## src/rtl/multicycle_control_fsm_pkg.sv

```systemverilog
// -----------------------------------------------------------------------------
// riscv_ctrl_pkg
//   Shared constants for the multicycle RV32 controller: opcodes, ULA operation
//   codes, mux-select encodings for the datapath and the controller state enum.
//   No ports (package).
// -----------------------------------------------------------------------------
package riscv_ctrl_pkg;

  // Opcodes (IR[6:0]) the controller understands
  localparam logic [6:0] OP_LOAD   = 7'b0000011;
  localparam logic [6:0] OP_STORE  = 7'b0100011;
  localparam logic [6:0] OP_RTYPE  = 7'b0110011;
  localparam logic [6:0] OP_ITYPE  = 7'b0010011;
  localparam logic [6:0] OP_BRANCH = 7'b1100011;

  // Funct7 values distinguishing R-type add from sub
  localparam logic [6:0] F7_BASE = 7'b0000000;
  localparam logic [6:0] F7_ALT  = 7'b0100000;

  // ULAControl codes
  localparam logic [2:0] ULA_ADD = 3'b000;
  localparam logic [2:0] ULA_SUB = 3'b001;
  localparam logic [2:0] ULA_AND = 3'b010;
  localparam logic [2:0] ULA_OR  = 3'b011;
  localparam logic [2:0] ULA_SLT = 3'b101;
  localparam logic [2:0] ULA_XOR = 3'b111;

  // ImmSrc encodings
  localparam logic [1:0] IMM_I = 2'b00;
  localparam logic [1:0] IMM_S = 2'b01;
  localparam logic [1:0] IMM_B = 2'b10;

  // ResultSrc encodings
  localparam logic [1:0] RES_ALUOUT = 2'b00;
  localparam logic [1:0] RES_DATA   = 2'b01;
  localparam logic [1:0] RES_ULA    = 2'b10;

  // ULASrcA encodings
  localparam logic [1:0] SRCA_PC    = 2'b00;
  localparam logic [1:0] SRCA_OLDPC = 2'b01;
  localparam logic [1:0] SRCA_A     = 2'b10;

  // ULASrcB encodings
  localparam logic [1:0] SRCB_B    = 2'b00;
  localparam logic [1:0] SRCB_IMM  = 2'b01;
  localparam logic [1:0] SRCB_FOUR = 2'b10;

  typedef enum logic [3:0] {
    S_IDLE,
    S_FETCH,
    S_DECODE,
    S_MEMADR,
    S_MEMRD,
    S_MEMWB,
    S_MEMWR,
    S_EXER,
    S_EXEI,
    S_ALUWB,
    S_BEQ,
    S_HALT
  } state_e;

endpackage

```

## src/rtl/multicycle_control_fsm_if.sv

```systemverilog
// -----------------------------------------------------------------------------
// multicycle_control_fsm_if
//   Bundle between the control FSM and the datapath/memory.
//   master : the controller (takes instruction fields/flags, drives controls)
//   slave  : the datapath side (drives instruction fields/flags, takes controls)
//   Signals: OP, Funct3, Funct7, Zero, mem_ready   (datapath -> controller)
//            mem_req, MemWrite, AdrSrc, IRWrite, PCWrite, RegWrite, ResultSrc,
//            ULASrcA, ULASrcB, ULAControl, ImmSrc, illegal, instr_retired
//                                                  (controller -> datapath)
// -----------------------------------------------------------------------------
interface multicycle_control_fsm_if #(
  parameter int CNT_W = 32
);
  logic [6:0]       OP;
  logic [2:0]       Funct3;
  logic [6:0]       Funct7;
  logic             Zero;
  logic             mem_ready;
  logic             mem_req;
  logic             MemWrite;
  logic             AdrSrc;
  logic             IRWrite;
  logic             PCWrite;
  logic             RegWrite;
  logic [1:0]       ResultSrc;
  logic [1:0]       ULASrcA;
  logic [1:0]       ULASrcB;
  logic [2:0]       ULAControl;
  logic [1:0]       ImmSrc;
  logic             illegal;
  logic [CNT_W-1:0] instr_retired;

  modport master (
    input  OP, Funct3, Funct7, Zero, mem_ready,
    output mem_req, MemWrite, AdrSrc, IRWrite, PCWrite, RegWrite, ResultSrc,
           ULASrcA, ULASrcB, ULAControl, ImmSrc, illegal, instr_retired
  );

  modport slave (
    output OP, Funct3, Funct7, Zero, mem_ready,
    input  mem_req, MemWrite, AdrSrc, IRWrite, PCWrite, RegWrite, ResultSrc,
           ULASrcA, ULASrcB, ULAControl, ImmSrc, illegal, instr_retired
  );
endinterface

```

## src/rtl/multicycle_control_fsm_ula_decoder.sv

```systemverilog
// -----------------------------------------------------------------------------
// ula_decoder
//   Combinational instruction classifier: maps {OP, Funct3, Funct7} to the ULA
//   operation used in the execute state and flags whether the instruction is in
//   the supported set.
//   Ports: op_i[6:0], funct3_i[2:0], funct7_i[6:0] -> ula_ctrl_o[2:0], legal_o
// -----------------------------------------------------------------------------
module ula_decoder
  import riscv_ctrl_pkg::*;
(
  input  logic [6:0] op_i,
  input  logic [2:0] funct3_i,
  input  logic [6:0] funct7_i,
  output logic [2:0] ula_ctrl_o,
  output logic       legal_o
);

  always_comb begin
    ula_ctrl_o = ULA_ADD;
    legal_o    = 1'b0;
    case (op_i)
      // lb/lw and sb/sw share the same control; byte select is in the memory
      OP_LOAD, OP_STORE: begin
        legal_o = (funct3_i == 3'b000) || (funct3_i == 3'b010);
      end
      OP_RTYPE: begin
        if (funct7_i == F7_BASE) begin
          legal_o = 1'b1;
          case (funct3_i)
            3'b000:  ula_ctrl_o = ULA_ADD;
            3'b111:  ula_ctrl_o = ULA_AND;
            3'b110:  ula_ctrl_o = ULA_OR;
            3'b100:  ula_ctrl_o = ULA_XOR;
            3'b010:  ula_ctrl_o = ULA_SLT;
            default: legal_o    = 1'b0;
          endcase
        end else if ((funct7_i == F7_ALT) && (funct3_i == 3'b000)) begin
          legal_o    = 1'b1;
          ula_ctrl_o = ULA_SUB;
        end
      end
      OP_ITYPE: begin
        legal_o = 1'b1;
        case (funct3_i)
          3'b000:  ula_ctrl_o = ULA_ADD;
          3'b110:  ula_ctrl_o = ULA_OR;
          3'b111:  ula_ctrl_o = ULA_AND;
          default: legal_o    = 1'b0;
        endcase
      end
      OP_BRANCH: begin
        legal_o    = (funct3_i == 3'b000);
        ula_ctrl_o = ULA_SUB;
      end
      default: begin
        legal_o = 1'b0;
      end
    endcase
  end

endmodule

```

## src/rtl/multicycle_control_fsm.sv

```systemverilog
// -----------------------------------------------------------------------------
// multicycle_control_fsm
//   Moore sequencing controller for the multicycle RV32 datapath. Steps each
//   instruction through fetch/decode/execute/writeback states and drives the
//   ULA, register file, PC and shared-memory controls. Unsupported
//   instructions park the core in S_HALT with a sticky illegal flag.
//   Parameters: MEM_WAIT_EN (1: memory states wait on mem_ready, 0: one cycle),
//               CNT_W (retired-instruction counter width)
//   Ports: clk, rst_n (async active-low), bus (multicycle_control_fsm_if.master)
// -----------------------------------------------------------------------------
module multicycle_control_fsm
  import riscv_ctrl_pkg::*;
#(
  parameter bit MEM_WAIT_EN = 1'b1,
  parameter int CNT_W       = 32
) (
  input  logic                      clk,
  input  logic                      rst_n,
  multicycle_control_fsm_if.master  bus
);

  localparam logic [CNT_W-1:0] CNT_ONE = {{(CNT_W-1){1'b0}}, 1'b1};

  state_e           state_q, state_d;
  logic             illegal_q;
  logic [CNT_W-1:0] cnt_q;

  logic       ready_eff;
  logic [2:0] dec_ula;
  logic       dec_legal;

  logic       mem_req, mem_write, adr_src, ir_write, reg_write;
  logic       pc_update, branch, retire;
  logic [1:0] result_src, src_a, src_b, imm_src;
  logic [2:0] ula_ctrl;

  // With waiting disabled every memory access completes in its first cycle
  assign ready_eff = MEM_WAIT_EN ? bus.mem_ready : 1'b1;

  ula_decoder u_ula_decoder (
    .op_i       (bus.OP),
    .funct3_i   (bus.Funct3),
    .funct7_i   (bus.Funct7),
    .ula_ctrl_o (dec_ula),
    .legal_o    (dec_legal)
  );

  always_ff @(posedge clk or negedge rst_n) begin
    if (!rst_n) begin
      state_q   <= S_IDLE;
      illegal_q <= 1'b0;
      cnt_q     <= '0;
    end else begin
      state_q <= state_d;
      if (state_d == S_HALT) begin
        illegal_q <= 1'b1;
      end
      if (retire) begin
        cnt_q <= cnt_q + CNT_ONE;
      end
    end
  end

  always_comb begin
    state_d    = state_q;
    mem_req    = 1'b0;
    mem_write  = 1'b0;
    adr_src    = 1'b0;
    ir_write   = 1'b0;
    reg_write  = 1'b0;
    pc_update  = 1'b0;
    branch     = 1'b0;
    retire     = 1'b0;
    result_src = RES_ALUOUT;
    src_a      = SRCA_PC;
    src_b      = SRCB_B;
    ula_ctrl   = ULA_ADD;
    imm_src    = IMM_I;
    case (state_q)
      S_IDLE: begin
        state_d = S_FETCH;
      end
      S_FETCH: begin
        // PC+4 computed in the ULA and written straight back as the IR loads
        mem_req    = 1'b1;
        src_b      = SRCB_FOUR;
        result_src = RES_ULA;
        ir_write   = ready_eff;
        pc_update  = ready_eff;
        if (ready_eff) begin
          state_d = S_DECODE;
        end
      end
      S_DECODE: begin
        // Speculatively compute the branch target into ALUOut
        src_a   = SRCA_OLDPC;
        src_b   = SRCB_IMM;
        imm_src = IMM_B;
        if (!dec_legal) begin
          state_d = S_HALT;
        end else begin
          case (bus.OP)
            OP_LOAD, OP_STORE: state_d = S_MEMADR;
            OP_RTYPE:          state_d = S_EXER;
            OP_ITYPE:          state_d = S_EXEI;
            OP_BRANCH:         state_d = S_BEQ;
            default:           state_d = S_HALT;
          endcase
        end
      end
      S_MEMADR: begin
        src_a   = SRCA_A;
        src_b   = SRCB_IMM;
        imm_src = (bus.OP == OP_STORE) ? IMM_S : IMM_I;
        state_d = (bus.OP == OP_STORE) ? S_MEMWR : S_MEMRD;
      end
      S_MEMRD: begin
        mem_req = 1'b1;
        adr_src = 1'b1;
        if (ready_eff) begin
          state_d = S_MEMWB;
        end
      end
      S_MEMWB: begin
        result_src = RES_DATA;
        reg_write  = 1'b1;
        retire     = 1'b1;
        state_d    = S_FETCH;
      end
      S_MEMWR: begin
        mem_req   = 1'b1;
        mem_write = 1'b1;
        adr_src   = 1'b1;
        if (ready_eff) begin
          retire  = 1'b1;
          state_d = S_FETCH;
        end
      end
      S_EXER: begin
        src_a    = SRCA_A;
        src_b    = SRCB_B;
        ula_ctrl = dec_ula;
        state_d  = S_ALUWB;
      end
      S_EXEI: begin
        src_a    = SRCA_A;
        src_b    = SRCB_IMM;
        imm_src  = IMM_I;
        ula_ctrl = dec_ula;
        state_d  = S_ALUWB;
      end
      S_ALUWB: begin
        reg_write = 1'b1;
        retire    = 1'b1;
        state_d   = S_FETCH;
      end
      S_BEQ: begin
        src_a    = SRCA_A;
        src_b    = SRCB_B;
        ula_ctrl = ULA_SUB;
        branch   = 1'b1;
        retire   = 1'b1;
        state_d  = S_FETCH;
      end
      S_HALT: begin
        state_d = S_HALT;
      end
      default: begin
        state_d = S_IDLE;
      end
    endcase
  end

  assign bus.mem_req       = mem_req;
  assign bus.MemWrite      = mem_write;
  assign bus.AdrSrc        = adr_src;
  assign bus.IRWrite       = ir_write;
  assign bus.PCWrite       = pc_update | (branch & bus.Zero);
  assign bus.RegWrite      = reg_write;
  assign bus.ResultSrc     = result_src;
  assign bus.ULASrcA       = src_a;
  assign bus.ULASrcB       = src_b;
  assign bus.ULAControl    = ula_ctrl;
  assign bus.ImmSrc        = imm_src;
  assign bus.illegal       = illegal_q;
  assign bus.instr_retired = cnt_q;

endmodule

```

## src/flat_wrapper.sv

```systemverilog
// flat-port wrapper written by rule: the top's interface ports become plain ports
module multicycle_control_fsm_flat import riscv_ctrl_pkg::*;
#(
  parameter bit MEM_WAIT_EN = 1'b1,
  parameter int CNT_W       = 32
)
  (clk, rst_n, bus_OP, bus_Funct3, bus_Funct7, bus_Zero, bus_mem_ready, bus_mem_req, bus_MemWrite, bus_AdrSrc, bus_IRWrite, bus_PCWrite, bus_RegWrite, bus_ResultSrc, bus_ULASrcA, bus_ULASrcB, bus_ULAControl, bus_ImmSrc, bus_illegal, bus_instr_retired);
  multicycle_control_fsm_if #(.CNT_W(CNT_W)) bus_i ();
  input  logic clk;
  input  logic rst_n;
  input wire logic [$bits(bus_i.OP)-1:0] bus_OP;
  input wire logic [$bits(bus_i.Funct3)-1:0] bus_Funct3;
  input wire logic [$bits(bus_i.Funct7)-1:0] bus_Funct7;
  input wire logic [$bits(bus_i.Zero)-1:0] bus_Zero;
  input wire logic [$bits(bus_i.mem_ready)-1:0] bus_mem_ready;
  output wire logic [$bits(bus_i.mem_req)-1:0] bus_mem_req;
  output wire logic [$bits(bus_i.MemWrite)-1:0] bus_MemWrite;
  output wire logic [$bits(bus_i.AdrSrc)-1:0] bus_AdrSrc;
  output wire logic [$bits(bus_i.IRWrite)-1:0] bus_IRWrite;
  output wire logic [$bits(bus_i.PCWrite)-1:0] bus_PCWrite;
  output wire logic [$bits(bus_i.RegWrite)-1:0] bus_RegWrite;
  output wire logic [$bits(bus_i.ResultSrc)-1:0] bus_ResultSrc;
  output wire logic [$bits(bus_i.ULASrcA)-1:0] bus_ULASrcA;
  output wire logic [$bits(bus_i.ULASrcB)-1:0] bus_ULASrcB;
  output wire logic [$bits(bus_i.ULAControl)-1:0] bus_ULAControl;
  output wire logic [$bits(bus_i.ImmSrc)-1:0] bus_ImmSrc;
  output wire logic [$bits(bus_i.illegal)-1:0] bus_illegal;
  output wire logic [$bits(bus_i.instr_retired)-1:0] bus_instr_retired;
  assign bus_i.OP = bus_OP;
  assign bus_i.Funct3 = bus_Funct3;
  assign bus_i.Funct7 = bus_Funct7;
  assign bus_i.Zero = bus_Zero;
  assign bus_i.mem_ready = bus_mem_ready;
  assign bus_mem_req = bus_i.mem_req;
  assign bus_MemWrite = bus_i.MemWrite;
  assign bus_AdrSrc = bus_i.AdrSrc;
  assign bus_IRWrite = bus_i.IRWrite;
  assign bus_PCWrite = bus_i.PCWrite;
  assign bus_RegWrite = bus_i.RegWrite;
  assign bus_ResultSrc = bus_i.ResultSrc;
  assign bus_ULASrcA = bus_i.ULASrcA;
  assign bus_ULASrcB = bus_i.ULASrcB;
  assign bus_ULAControl = bus_i.ULAControl;
  assign bus_ImmSrc = bus_i.ImmSrc;
  assign bus_illegal = bus_i.illegal;
  assign bus_instr_retired = bus_i.instr_retired;
  multicycle_control_fsm #(.MEM_WAIT_EN(MEM_WAIT_EN), .CNT_W(CNT_W)) u_core (.clk(clk), .rst_n(rst_n), .bus(bus_i));
endmodule
```

## config.mk

```make
export PLATFORM = ihp-sg13g2
export DESIGN_NAME = multicycle_control_fsm_flat
export DESIGN_NICKNAME = d
export VERILOG_FILES = /design/src/rtl/multicycle_control_fsm_pkg.sv /design/src/rtl/multicycle_control_fsm_if.sv /design/src/rtl/multicycle_control_fsm_ula_decoder.sv /design/src/rtl/multicycle_control_fsm.sv /design/src/flat_wrapper.sv
export SDC_FILE = /design/constraint.sdc
export NUM_CORES = 1
export LEC_CHECK = 0
export ABC_AREA = 0
export BUFFER_PORTS_ARGS = -buffer_cell sg13g2_buf_2
export CAP_MARGIN = 20
export CORE_AREA = 18 18 101 166
export CTS_BUF_LIST = sg13g2_buf_2
export DETAILED_ROUTE_END_ITERATION = 7
export DIE_AREA = 0 0 119 184
export HOLD_SLACK_MARGIN = 0.15
export PLACE_DENSITY = 0.62
export SLEW_MARGIN = 5
export SYNTH_ARGS = -nofsm -noshare
export SYNTH_HDL_FRONTEND = slang
export SYNTH_SLANG_ARGS = --single-unit
```

## constraint.sdc

```tcl
create_clock -name clk -period 2.11 [get_ports clk]
set_clock_uncertainty 0.15 [all_clocks]
set_input_delay 0.3165 -clock clk [delete_from_list [all_inputs] [get_ports clk]]
set_output_delay 0.3165 -clock clk [all_outputs]
set_load 0.03 [all_outputs]
```

# == Word-level counts from Yosys, hierarchy flattened ==
# Index checks and enable logic that the tools add are counted.
# classes
add_sub_neg,1
n_eq_ne,22
muxes,31
n_bitwise,2
n_reduce_logical,16
# ops
operator,n
$add 32x1->32 const B,1
$pmux 4 s8,1
$eq 7x6->1 const B,3
$eq 4x4->1 const B,5
$pmux 2 s2,5
$eq 4x3->1 const B,4
$mux 4,4
$pmux 4 s4,1
$mux 1,13
$pmux 3 s4,1
$reduce_or 3->1,4
$eq 3x3->1 const B,3
$pmux 3 s3,1
$eq 4x2->1 const B,2
$reduce_or 2->1,4
$reduce_or 4->1,2
$eq 7x2->1 const B,1
$eq 7x5->1 const B,1
$eq 7x7->1 const B,1
$logic_not 7->1,1
$pmux 3 s2,1
$reduce_or 5->1,1
$eq 4x1->1 const B,1
$logic_not 4->1,1
other kinds (10),10
# totals
reg_bits,37
inputBits,21
output_inout_bits,50
wordCells,75

# == Longest topological paths before layout ==
# Gate-level depths: netlist of run 1.
# depth
ltp_word,8
depth_mapped,9
ltp_nobuf,6

# == By module ==
# Synthesis of run 1 repeated with hierarchy kept, for this count alone.
# unflattened
cells_unflattened,259
area_unflattened_um2,4095.1
# modules_own_cells
module,n_inst,cells_each,area_per_inst_um2
multicycle_control_fsm,1,221,3721.3
ula_decoder,1,38,373.7

# == Worst setup path before layout of run 1 ==
# No wires, ideal clock.
# synth_path
path_type,input -> output
from,input port bus_Funct7[3]
to,output port bus_ULAControl[0]
t_arrival_ns,1.274
t_required_ns,1.644
setup_slack_ns,0.369
cell_stages,6
n_path_buf,0
cell_sequence,or3_1 > nor4_1 > a221oi_1 > nor3_1 > nor3_1 > o21ai_1
# synth_between
elab_chain_cells,6
elab_cells_between_ends,7
# synth_lines
item,line_no,rtl
from (decl),flat_wrapper.sv:13,input wire logic [$bits(bus_i.Funct7)-1:0] bus_Funct7;
$eq 7x6->1,multicycle_control_fsm_ula_decoder.sv:37,end else if ((funct7_i == F7_ALT) && (funct3_i == 3'b000)) begin
$logic_and 1x1->1,multicycle_control_fsm_ula_decoder.sv:37,
$mux 1,multicycle_control_fsm_ula_decoder.sv:37,
$mux 3 *,multicycle_control_fsm_ula_decoder.sv:27,if (funct7_i == F7_BASE) begin
$pmux 3 s3 *,multicycle_control_fsm_ula_decoder.sv:21,case (op_i)
$pmux 3 s2 *,multicycle_control_fsm.sv:79,case (state_q)
to (decl),flat_wrapper.sv:25,output wire logic [$bits(bus_i.ULAControl)-1:0] bus_ULAControl;
# Every way passes the cells marked *; elsewhere a longest branch is shown, timed or not.

# == Final worst setup path of run 1 ==
# layout_path
from,register u_core.state_q[3]
to,"register u_core.cnt_q[29], in the netlist u_core.bus.instr_retired[29]"
# layout_between
elab_chain_cells,3
elab_cells_between_ends,6
# layout_lines
item,line_no,rtl
from (decl),multicycle_control_fsm.sv:24,"state_e state_q, state_d;"
from (signal assigned),multicycle_control_fsm.sv:54,state_q <= state_d;
$eq 4x3->1 / $eq 4x4->1 (equally long branches),multicycle_control_fsm.sv:79,
$reduce_or 3->1 (no line),--,
$pmux 1 s2 *,multicycle_control_fsm.sv:79,
to (signal assigned),multicycle_control_fsm.sv:59,cnt_q <= cnt_q + CNT_ONE;
to (decl),multicycle_control_fsm.sv:26,logic [CNT_W-1:0] cnt_q;
# Marks and branches as above.
# A chain may end at the register's enable or synchronous reset.

==> qor.csv, run 1 <==
stage,metric,value,unit
setup_path,path_cells,nand2b_2 -> a221oi_1 -> and4_1 -> nand3_1 -> nor3_1 -> xnor2_1,
yosys,synth_compound_area_frac,0.0569,
yosys,yosys-mux-area-fraction,0.00470,
finish,final_common_cell,sg13g2_buf_2,
placement,place_inst,304,
yosys,synth_largest_type_area_fraction,0.470,
timing,max_freq,555,MHz
setup_path,cp_data_arrival_time,1.76,ns
cts,post_cts.resized_instances,0,
yosys,yosys.area_share.xor_xnor,0.128,
route,detail_route.iter0.violations,115,
cts,tritoncts_num_sinks,37,
global_routing,wire_length_of_the_first_global_routing_pass,12.9,mm
route,detailroute.via_count,1850,
hold_path,hold_class,reg -> reg,
global_routing,antenna_found_initial,0,
floorplanning,floorplan.io_pins,71,
timing,period_minus_slack,1.80,ns
floorplanning,dieArea,21900,sq um
yosys,avgSynthCellArea,16.7,sq um
route,drt-pass1-iter-count,4,
outcome,status,"complete, no violations",
timing,fanout_violations,0,
pwr,power-per-cell-area,405,nW/um^2
setup_path,critical_path_buf_inv_count,0,
setup_path,timing.critical_path.from_type,register,
floorplanning,chipWidth,119,um
yosys,synth.ff_latch_count,37,
pwr,irDropWorstVdd,2.30,mV
floorplanning,row_count,38,
timing,finalSetupViolations,0,
timing,worst-slew-pin-transition,0.292,ns
cts,clock_tree.htree_level_count,3,
cts,cts_tree,built,
finish,fin_cells,319,
finish,num-nets-final,339,
flow_run,max_cap_viol_count,0,
cts,postCtsSetupRepairBufs,0,
finish,layout-area-overhead-vs-synth,19.1,%
setup_path,critPathMaxStageDelay,0.30,ns
yosys,syn_inst,231,
floorplanning,floorplan.tapcells,0,
global_routing,grt_start_max_net_pins,9,
route,detail_route.wirelength,8.36,mm
cts,root_buf_cell,sg13g2_buf_2,
setup_path,worst_path_dominant_cell_family,simple AND/OR/NAND/NOR gates,
yosys,synthTopCellsByArea,"sg13g2_dfrbpq_1 47%, sg13g2_xnor2_1 9.4%, sg13g2_xor2_1 3.4%",
timing,report.final.slew_viol_count,0,
timing,final_hold_viol_count,0,
setup_path,critical_path.slowest_cell,sg13g2_a221oi_1,
route,vias_per_cell,5.80,
timing,rsz0062_at_grt,no,
setup_path,path_class,reg -> reg,
route,ant_nets,0,
route,remaining_drc_errors,0,
setup_path,timing.critical_path.to_type,register,
global_routing,grt-ovfl-total,0,
yosys,number_of_synthesis_warnings,1,
finish,most_used_cells_in_the_layout_excluding_fill_and_tap_cells,"79 x sg13g2_buf_2, 37 x sg13g2_dfrbpq_1, 25 x sg13g2_xnor2_1",
yosys,postSynthNetCount,252,
yosys,main_combinational_cell_family_by_area_after_synthesis,simple AND/OR/NAND/NOR gates,
yosys,synth_area,3860,sq um
floorplanning,core_area,11900,sq um
placement,hpwl_reported_at_the_end_of_detailed_placement,6.84,mm
timing,max_slew_margin,0.884,
floorplanning,start_util,0.325,
placement,dp_worst_setup_slack,0.343,ns
cts,number_of_buffers_added_by_the_clock_tree_synthesis_step,9,
placement,port_buffers,70,
yosys,synth.distinct_cells,31,
cts,clkLatencyLatePin,0.24,ns
route,routed_wire_length_per_instance,26.2,um
timing,hold_ws,0.148,ns
cts,clock_path_buffers,2,
finish,layout-drive-gt1-share,0.263,
timing,fin_tns_setup,0,ns
floorplanning,die_height,184,um
timing,fin_crit_sh,0.855,
setup_path,critical_path.max_fanout,8,
yosys,post_synth_and_or_nand_nor_area_fraction,0.290,
finish,antenna_cells_inserted,0,
yosys,synth_sequential_area_ratio,0.470,
pwr,p_leak,473,nW
timing,worst_slack,0.307,ns
cts,clkTransAtPathRegs,0.06,ns
placement,gp_congestion,0.542,
setup_path,rrSetupSlack,0.31,ns
global_routing,grt_pass1_vias,1916,
global_routing,grt.total_usage,0.0532,
yosys,netlist.top_cell.by_area,sg13g2_dfrbpq_1,
setup_path,worst_ep_required,2.07,ns
[path summary, 6_finish.rpt]
path                                              startpoint                            to  cells after the start
min in group asynchronous                              rst_n  u_core.bus.instr_retired[21]                      2
max in group asynchronous                              rst_n  u_core.bus.instr_retired[13]                      4
worst max register to register             u_core.state_q[3]  u_core.bus.instr_retired[29]                      6
worst max-delay path                       u_core.state_q[3]  u_core.bus.instr_retired[29]                      6
worst min-delay path            u_core.bus.instr_retired[25]  u_core.bus.instr_retired[25]                      1
worst min register to register  u_core.bus.instr_retired[25]  u_core.bus.instr_retired[25]                      1
[metal layers]
layer   global-route usage  wire length [um]
Metal5                   0                 0
Metal4                   0               102
Metal3              0.0763              3520
Metal2               0.144              4730
[registers in the layout, summed over array words and instances, names as in the netlist]
register / flops
u_core.bus.illegal: 1
u_core.state_q: 4
u_core.bus.instr_retired: 32
[final cells by class]
type	instances	area (sq um)
Clock buffer	9	81.6
Timing Repair Buffer	87	786
Inverter	9	49.0
Multi-Input combinational cell	174	1850
Fill cell	761	7260
Clock inverter	3	16.3
Sequential cell	37	1810
[through the flow]
step,power (mW),utilization,cell area [sq um]
floorplan,1.47,-,3860
global placement,1.63,0.375,4450
detailed placement,1.64,0.375,4450
CTS,1.87,0.386,4580
global route,1.95,0.388,4600
finish,1.86,0.388,4600
[cells in the mapped netlist (all sizes together)]
| master | instances |
|---|---|
| buf | 11 |
| a22oi | 2 |
| inv | 9 |
| and2 | 6 |
| nor2b | 2 |
| nand4 | 7 |
| or3 | 4 |
| dfrbpq | 37 |
| a221oi | 3 |
| or4 | 3 |
| nor4 | 7 |
| and3 | 4 |
| nand3 | 14 |
| nand2 | 17 |
| nand2b | 11 |
| xnor2 | 25 |
| mux2 | 1 |
| or2 | 8 |
| xor2 | 9 |
| o21ai | 8 |
| nor2 | 16 |
| and4 | 4 |
| nor3 | 14 |
| a21oi | 9 |
[cell families (layout without fill, tap and decap cells)]
| family | after synthesis | in the layout |
|---|---|---|
| flops | 37 | 37 |
| simple gates | 117 | 117 |
| mux | 1 | 1 |
| compound gates | 22 | 22 |
| buf+inv | 20 | 108 |
| xor+xnor | 34 | 34 |
[report_power, final]
part	total (mW)	internal, mW	switching (mW)
combinational	0.528	0.201	0.328
clock	0.239	0.0881	0.150
sequential	1.09	1.03	0.0626
total	1.86	1.32	0.540
[what timing repair did]
| action | 4_1_cts | 5_1_grt |
|---|---|---|
| setup endpoints to repair | 0 | 0 |
| hold buffers | 2 | 1 |
| hold endpoints to repair | 2 | 3 |
Power figures use the tool's default switching activity.
==> run 2: changes to the inputs <==
--- a/config.mk
+++ b/config.mk
@@ -13,6 +13,7 @@
 export DETAILED_ROUTE_END_ITERATION = 7
 export DIE_AREA = 0 0 119 184
 export HOLD_SLACK_MARGIN = 0.15
+export MAX_ROUTING_LAYER = Metal4
 export PLACE_DENSITY = 0.62
 export SLEW_MARGIN = 5
 export SYNTH_ARGS = -nofsm -noshare
==> constraint.sdc (replaced) <==
create_clock -name clk -period 1.8 [get_ports clk]
set_clock_uncertainty 0.15 [all_clocks]
set_input_delay 0.27 -clock clk [delete_from_list [all_inputs] [get_ports clk]]
set_output_delay 0.27 -clock clk [all_outputs]
set_load 0.03 [all_outputs]
==> run 2 against run 1 <==
- register-to-register slack got worse by 0.17 ns
- power increased by 18%
- largest cell class unchanged
- routed wire length decreased by 2.5%
- combinational power increased by 23%
- sequential power increased by 17%
- critical path type unchanged
- sequential share of layout area decreased by 0.73 points
- flip-flop and latch count unchanged
- clock-buffer cell count unchanged
==> qor.csv, run 2 (synthesized netlist as in run 1, its figures left out) <==
stage,metric,value,unit,change
cts,cts_tree,built,,unchanged
floorplanning,row_count,38,,unchanged
timing,worst-slew-pin-transition,0.279,ns,was 0.292 ns
timing,fin_tns_setup,0,ns,unchanged
finish,final_common_cell,sg13g2_buf_2,,unchanged
route,ant_nets,0,,unchanged
setup_path,worst_setup_path_startpoint,u_core.bus.instr_retired[9],,was u_core.state_q[3]
floorplanning,die_height,184,um,unchanged
global_routing,wire_length_of_the_first_global_routing_pass,12.6,mm,was 12.9 mm
route,remaining_drc_errors,0,,unchanged
setup_path,cp_data_arrival_time,1.64,ns,was 1.76 ns
cts,clkLatencyLatePin,0.25,ns,was 0.24 ns
timing,rsz0062_at_grt,no,,unchanged
route,detailroute.via_count,1838,,was 1850
finish,layout-drive-gt1-share,0.275,,was 0.263
cts,clock_tree.htree_level_count,3,,unchanged
setup_path,r2r_end,u_core.bus.instr_retired[25],,was u_core.bus.instr_retired[29]
global_routing,antenna_found_initial,0,,unchanged
global_routing,grt.total_usage,0.0733,,was 0.0532
finish,layout.filler_cells,752,,was 761
floorplanning,floorplan.tapcells,0,,unchanged
placement,hpwl_reported_at_the_end_of_detailed_placement,6.61,mm,was 6.84 mm
pwr,irDropWorstVdd,2.89,mV,was 2.30 mV
placement,gp_congestion,0.680,,was 0.542
floorplanning,chipWidth,119,um,unchanged
finish,most_used_cells_in_the_layout_excluding_fill_and_tap_cells,"80 x sg13g2_buf_2, 35 x sg13g2_dfrbpq_1, 25 x sg13g2_xnor2_1",,"was 79 x sg13g2_buf_2, 37 x sg13g2_dfrbpq_1, 25 x sg13g2_xnor2_1"
floorplanning,core_area,11900,sq um,unchanged
route,routed_wire_length_per_instance,24.9,um,was 26.2 um
route,drt-pass1-iter-count,4,,unchanged
placement,port_buffers,70,,unchanged
route,detail_route.iter0.violations,100,,was 115
setup_path,worst_path_dominant_cell_family,simple AND/OR/NAND/NOR gates,,unchanged
setup_path,worst_ep_required,1.77,ns,was 2.07 ns
cts,root_buf_cell,sg13g2_buf_2,,unchanged
cts,number_of_buffers_added_by_the_clock_tree_synthesis_step,9,,unchanged
global_routing,grt_start_max_net_pins,9,,unchanged
setup_path,critPathMaxStageDelay,0.25,ns,was 0.30 ns
timing,report.final.slew_viol_count,0,,unchanged
finish,number_of_flip_flops_in_the_largest_register,32,,unchanged
timing,period_minus_slack,1.66,ns,was 1.80 ns
finish,antenna_cells_inserted,0,,unchanged
setup_path,timing.critical_path.to_type,register,,unchanged
cts,tritoncts_num_sinks,37,,unchanged
timing,max_freq,601,MHz,was 555 MHz
setup_path,critical_path.max_fanout,6,,was 8
floorplanning,start_util,0.325,,unchanged
setup_path,critical_path_buf_inv_count,0,,unchanged
cts,clock_path_buffers,2,,unchanged
timing,finalSetupViolations,0,,unchanged
hold_path,whs_endpoint,u_core.bus.instr_retired[28],,was u_core.bus.instr_retired[25]
placement,placed_cell_area,4480,sq um,was 4450 sq um
setup_path,worst_path_most_repeated_cell,sg13g2_and4_1,,
finish,layout-area-overhead-vs-synth,21.6,%,was 19.1%
global_routing,grt-ovfl-total,0,,unchanged
setup_path,worst_r2r_path_depth,6,,unchanged
finish,final_cell_area,4690,sq um,was 4600 sq um
finish,num-nets-final,347,,was 339
flow_run,max_cap_viol_count,0,,unchanged
route,detail_route.wirelength,8.15,mm,was 8.36 mm
floorplanning,floorplan.io_pins,71,,unchanged
timing,fin_crit_sh,0.925,,was 0.855
setup_path,critical_path.slowest_cell,sg13g2_dfrbpq_1,,was sg13g2_a221oi_1
timing,final_hold_viol_count,0,,unchanged
timing,fanout_violations,0,,unchanged
setup_path,path_class,reg -> reg,,unchanged
cts,clkTransAtPathRegs,0.06,ns,about the same
floorplanning,dieArea,21900,sq um,unchanged
pwr,p_leak,468,nW,was 473 nW
pwr,power-per-cell-area,469,nW/um^2,was 405 nW/um^2
route,vias_per_cell,5.62,,was 5.80
setup_path,rrSetupSlack,0.14,ns,was 0.31 ns
finish,postLayoutCoreUtil,0.396,,was 0.388
setup_path,path_cells,nand4_1 -> nor4_1 -> and4_1 -> and3_1 -> and4_1 -> xor2_1,,was nand2b_2 -> a221oi_1 -> and4_1 -> nand3_1 -> nor3_1 -> xnor2_1
timing,hold_ws,0.144,ns,was 0.148 ns
outcome,status,"complete, no violations",,unchanged
setup_path,reg2reg_from,u_core.bus.instr_retired[9],,was u_core.state_q[3]
hold_path,hold_class,reg -> reg,,unchanged
hold_path,timing.hold.worst_path_depth,1,,unchanged
timing,max_slew_margin,0.889,,was 0.884
hold_path,worstHoldStart,u_core.bus.instr_retired[28],,was u_core.bus.instr_retired[25]
setup_path,timing.critical_path.from_type,register,,unchanged
global_routing,grt_pass1_vias,1949,,was 1916
## run 2: how the worst max path moves through the flow
stage / to / slack [ns] / cells past startpoint
finish: u_core.bus.instr_retired[25] / 0.14 / 6
global route: bus_ULAControl[1] / 0.009 / 7
detailed placement: u_core.bus.instr_retired[29] / 0.08 / 7
CTS: bus_PCWrite / 0.06 / 6
floorplan: u_core.bus.instr_retired[28] / 0.12 / 7
global placement: u_core.bus.instr_retired[28] / 0.11 / 7
## run 2: metrics by stage
stage	setup WS (ns)	instances	total power, mW
floorplan	0.120	231	1.72
global placement	0.115	308	1.92
detailed placement	0.0782	308	1.92
CTS	0.0613	324	2.19
global route	0.00885	327	2.31
finish	0.135	327	2.20
## run 2: per-layer routing
metal,GRT usage,vias to the layer above,wire length [um]
Metal1,-,1012,-
Metal2,0.137,806,4420
Metal3,0.0791,20,3550
Metal4,0.00172,0,178
Metal5,-,-,0
## run 2: repair_timing
item	in CTS	in global routing
hold buffers	4	0
gates resized for setup	0	5
hold endpoints to repair	6	0
setup buffers	0	3
endpoints found under the setup margin	0	10
## run 2: final cells by class
type | count | area, sq um | area share
multi-input cells | 174 | 1870 | 0.398
flip-flops and latches | 37 | 1820 | 0.387
repair buffers | 95 | 862 | 0.184
clock buffers | 9 | 81.6 | 0.0174
inverters | 9 | 49.0 | 0.0104
clock inverters | 3 | 16.3 | 0.00348
## run 2: report_power, final
| part | switching (mW) | internal (mW) |
|---|---|---|
| Sequential | 0.0592 | 1.21 |
| Clock | 0.176 | 0.103 |
| Combinational | 0.398 | 0.253 |
==> run 3: changes to the inputs <==
--- a/config.mk
+++ b/config.mk
@@ -8,10 +8,10 @@
 export ABC_AREA = 0
 export BUFFER_PORTS_ARGS = -buffer_cell sg13g2_buf_2
 export CAP_MARGIN = 20
-export CORE_AREA = 18 18 101 166
+export CORE_AREA = 18 18 128 131
 export CTS_BUF_LIST = sg13g2_buf_2
 export DETAILED_ROUTE_END_ITERATION = 7
-export DIE_AREA = 0 0 119 184
+export DIE_AREA = 0 0 146 149
 export HOLD_SLACK_MARGIN = 0.15
 export MAX_ROUTING_LAYER = Metal4
 export PLACE_DENSITY = 0.62
==> run 3 against run 2 <==
- sequential power about the same
- design area about the same
- clock-buffer cell count stayed put
- core utilization shrank 0.44 points
- flip-flop and latch count unchanged
- power down 1.2%
- critical path type is now reg -> out
- critical endpoint is now bus_ULAControl[2]
- largest cell class unchanged
==> qor.csv, run 3 (synthesized netlist as in run 1, its figures left out) <==
stage,metric,value,unit,change
timing,final_hold_viol_count,0,,unchanged
cts,clkTransAtPathRegs,0.06,ns,about the same
finish,final_cell_area,4690,sq um,about the same
route,detailroute.via_count,1840,,was 1838
timing,worst-slew-pin-transition,0.281,ns,was 0.279 ns
global_routing,antenna_found_initial,0,,unchanged
setup_path,critPathMaxStageDelay,0.25,ns,about the same
placement,hpwl_reported_at_the_end_of_detailed_placement,6.12,mm,was 6.61 mm
hold_path,hold_class,reg -> reg,,unchanged
global_routing,wire_length_of_the_first_global_routing_pass,12.2,mm,was 12.6 mm
floorplanning,floorplan.io_pins,71,,unchanged
timing,period_minus_slack,1.65,ns,was 1.66 ns
outcome,status,"complete, no violations",,unchanged
setup_path,critical_path.max_fanout,7,,was 6
finish,layout-drive-gt1-share,0.273,,was 0.275
cts,clock_tree.htree_level_count,3,,unchanged
setup_path,timing.critical_path.to_type,output port,,was register
floorplanning,chipWidth,146,um,was 119 um
placement,placed_cell_area,4470,sq um,was 4480 sq um
setup_path,path_cells,buf_2 -> nand2b_1 -> or2_2 -> nor2_1 -> nor2_1 -> nor3_1 -> buf_2,,was nand4_1 -> nor4_1 -> and4_1 -> and3_1 -> and4_1 -> xor2_1
finish,num-nets-final,346,,was 347
floorplanning,start_util,0.322,,was 0.325
pwr,power-per-cell-area,463,nW/um^2,was 469 nW/um^2
floorplanning,die_height,149,um,was 184 um
route,detail_route.wirelength,7.67,mm,was 8.15 mm
cts,clock_path_buffers,2,,unchanged
global_routing,grt-ovfl-total,0,,unchanged
timing,rsz0062_at_grt,no,,unchanged
route,ant_nets,0,,unchanged
floorplanning,row_count,29,,was 38
timing,finalSetupViolations,0,,unchanged
route,detail_route.iter0.violations,124,,was 100
setup_path,critical_path_buf_inv_count,2,,was 0
setup_path,cp_data_arrival_time,1.23,ns,was 1.64 ns
finish,antenna_cells_inserted,0,,unchanged
finish,postLayoutCoreUtil,0.391,,was 0.396
flow_run,max_cap_viol_count,0,,unchanged
timing,fanout_violations,0,,unchanged
finish,final_common_cell,sg13g2_buf_2,,unchanged
setup_path,critical_path.slowest_cell,sg13g2_dfrbpq_1,,unchanged
finish,number_of_flip_flops_in_the_largest_register,32,,unchanged
global_routing,grt.total_usage,0.0694,,was 0.0733
setup_path,worst_path_dominant_cell_family,simple AND/OR/NAND/NOR gates,,unchanged
cts,cts_tree,built,,unchanged
placement,place_inst,307,,was 308
route,remaining_drc_errors,0,,unchanged
cts,clkLatencyLatePin,0.24,ns,was 0.25 ns
finish,most_used_cells_in_the_layout_excluding_fill_and_tap_cells,"81 x sg13g2_buf_2, 37 x sg13g2_dfrbpq_1, 25 x sg13g2_xnor2_1",,"was 80 x sg13g2_buf_2, 35 x sg13g2_dfrbpq_1, 25 x sg13g2_xnor2_1"
pwr,p_leak,475,nW,was 468 nW
placement,dp_worst_setup_slack,0.133,ns,was 0.0782 ns
global_routing,grt_pass1_vias,1958,,was 1949
timing,worst_slack,0.148,ns,was 0.135 ns
cts,tritoncts_num_sinks,37,,unchanged
timing,report.final.slew_viol_count,0,,unchanged
cts,root_buf_cell,sg13g2_buf_2,,unchanged
timing,hold_ws,0.146,ns,was 0.144 ns
floorplanning,dieArea,21800,sq um,was 21900 sq um
timing,max_slew_margin,0.888,,was 0.889
placement,gp_congestion,0.707,,was 0.680
finish,fin_cells,326,,was 327
route,routed_wire_length_per_instance,23.5,um,was 24.9 um
route,vias_per_cell,5.64,,was 5.62
timing,fin_tns_setup,0,ns,unchanged
pwr,irDropWorstVdd,3.13,mV,was 2.89 mV
timing,fin_crit_sh,0.918,,was 0.925
finish,layout-area-overhead-vs-synth,21.7,%,was 21.6%
setup_path,path_class,reg -> out,,was reg -> reg
global_routing,grt_start_max_net_pins,9,,unchanged
setup_path,worst_ep_required,1.38,ns,was 1.77 ns
placement,port_buffers,70,,unchanged
floorplanning,floorplan.tapcells,0,,unchanged
cts,number_of_buffers_added_by_the_clock_tree_synthesis_step,9,,unchanged
pwr,design_power_total,2.17,mW,was 2.20 mW
floorplanning,core_area,12000,sq um,was 11900 sq um
setup_path,timing.critical_path.from_type,register,,unchanged
timing,max_freq,605,MHz,was 601 MHz
route,drt-pass1-iter-count,4,,unchanged
run 3: worst reg2reg max path, stage by stage, from the launching register on:
cell             delay [ns]
sg13g2_dfrbpq_1        0.24
sg13g2_nand2b_1        0.16
sg13g2_a221oi_1        0.25
sg13g2_and4_1          0.24
sg13g2_and3_1          0.18
sg13g2_and4_1          0.19
sg13g2_xor2_1          0.09
run 3: what timing repair did:
item	4_1_cts	5_1_grt
setup buffers	0	2
setup endpoints to repair	0	6
resized for setup	0	3
hold endpoints to repair	9	0
hold buffers	5	0
run 3: final timing paths:
check                                             start                            to  slack, ns  cells past startpoint
min in group asynchronous                         rst_n  u_core.bus.instr_retired[15]       0.48                      2
max reg2reg                           u_core.state_q[1]  u_core.bus.instr_retired[25]       0.20                      6
max                                   u_core.state_q[3]             bus_ULAControl[2]       0.15                      7
max in group asynchronous                         rst_n   u_core.bus.instr_retired[3]       0.61                      4
min reg2reg                u_core.bus.instr_retired[18]  u_core.bus.instr_retired[18]       0.15                      1
min                        u_core.bus.instr_retired[18]  u_core.bus.instr_retired[18]       0.15                      1
run 3: area by class of cell:
cell class / count / area (sq um)
Clock buffer: 9 / 81.6
Clock inverter: 3 / 16.3
Fill cell: 783 / 7300
Inverter: 9 / 49.0
Multi-Input combinational cell: 174 / 1870
Sequential cell: 37 / 1810
Timing Repair Buffer: 94 / 865
run 3: report_power, final:
part	internal (mW)	total, mW	switching (mW)
combinational	0.245	0.632	0.387
clock	0.103	0.277	0.174
sequential	1.21	1.26	0.0566
run 3: routing by layer:
metal | part of all wire | track usage | routed length (um) | up-vias
Metal3 | 0.47 | 0.0819 | 3600 | 9
Metal1 | - | - | - | 1009
Metal2 | 0.53 | 0.122 | 4040 | 822
Metal4 | 0.0040 | 0 | 31 | 0
Metal5 | 0 | - | 0 | -
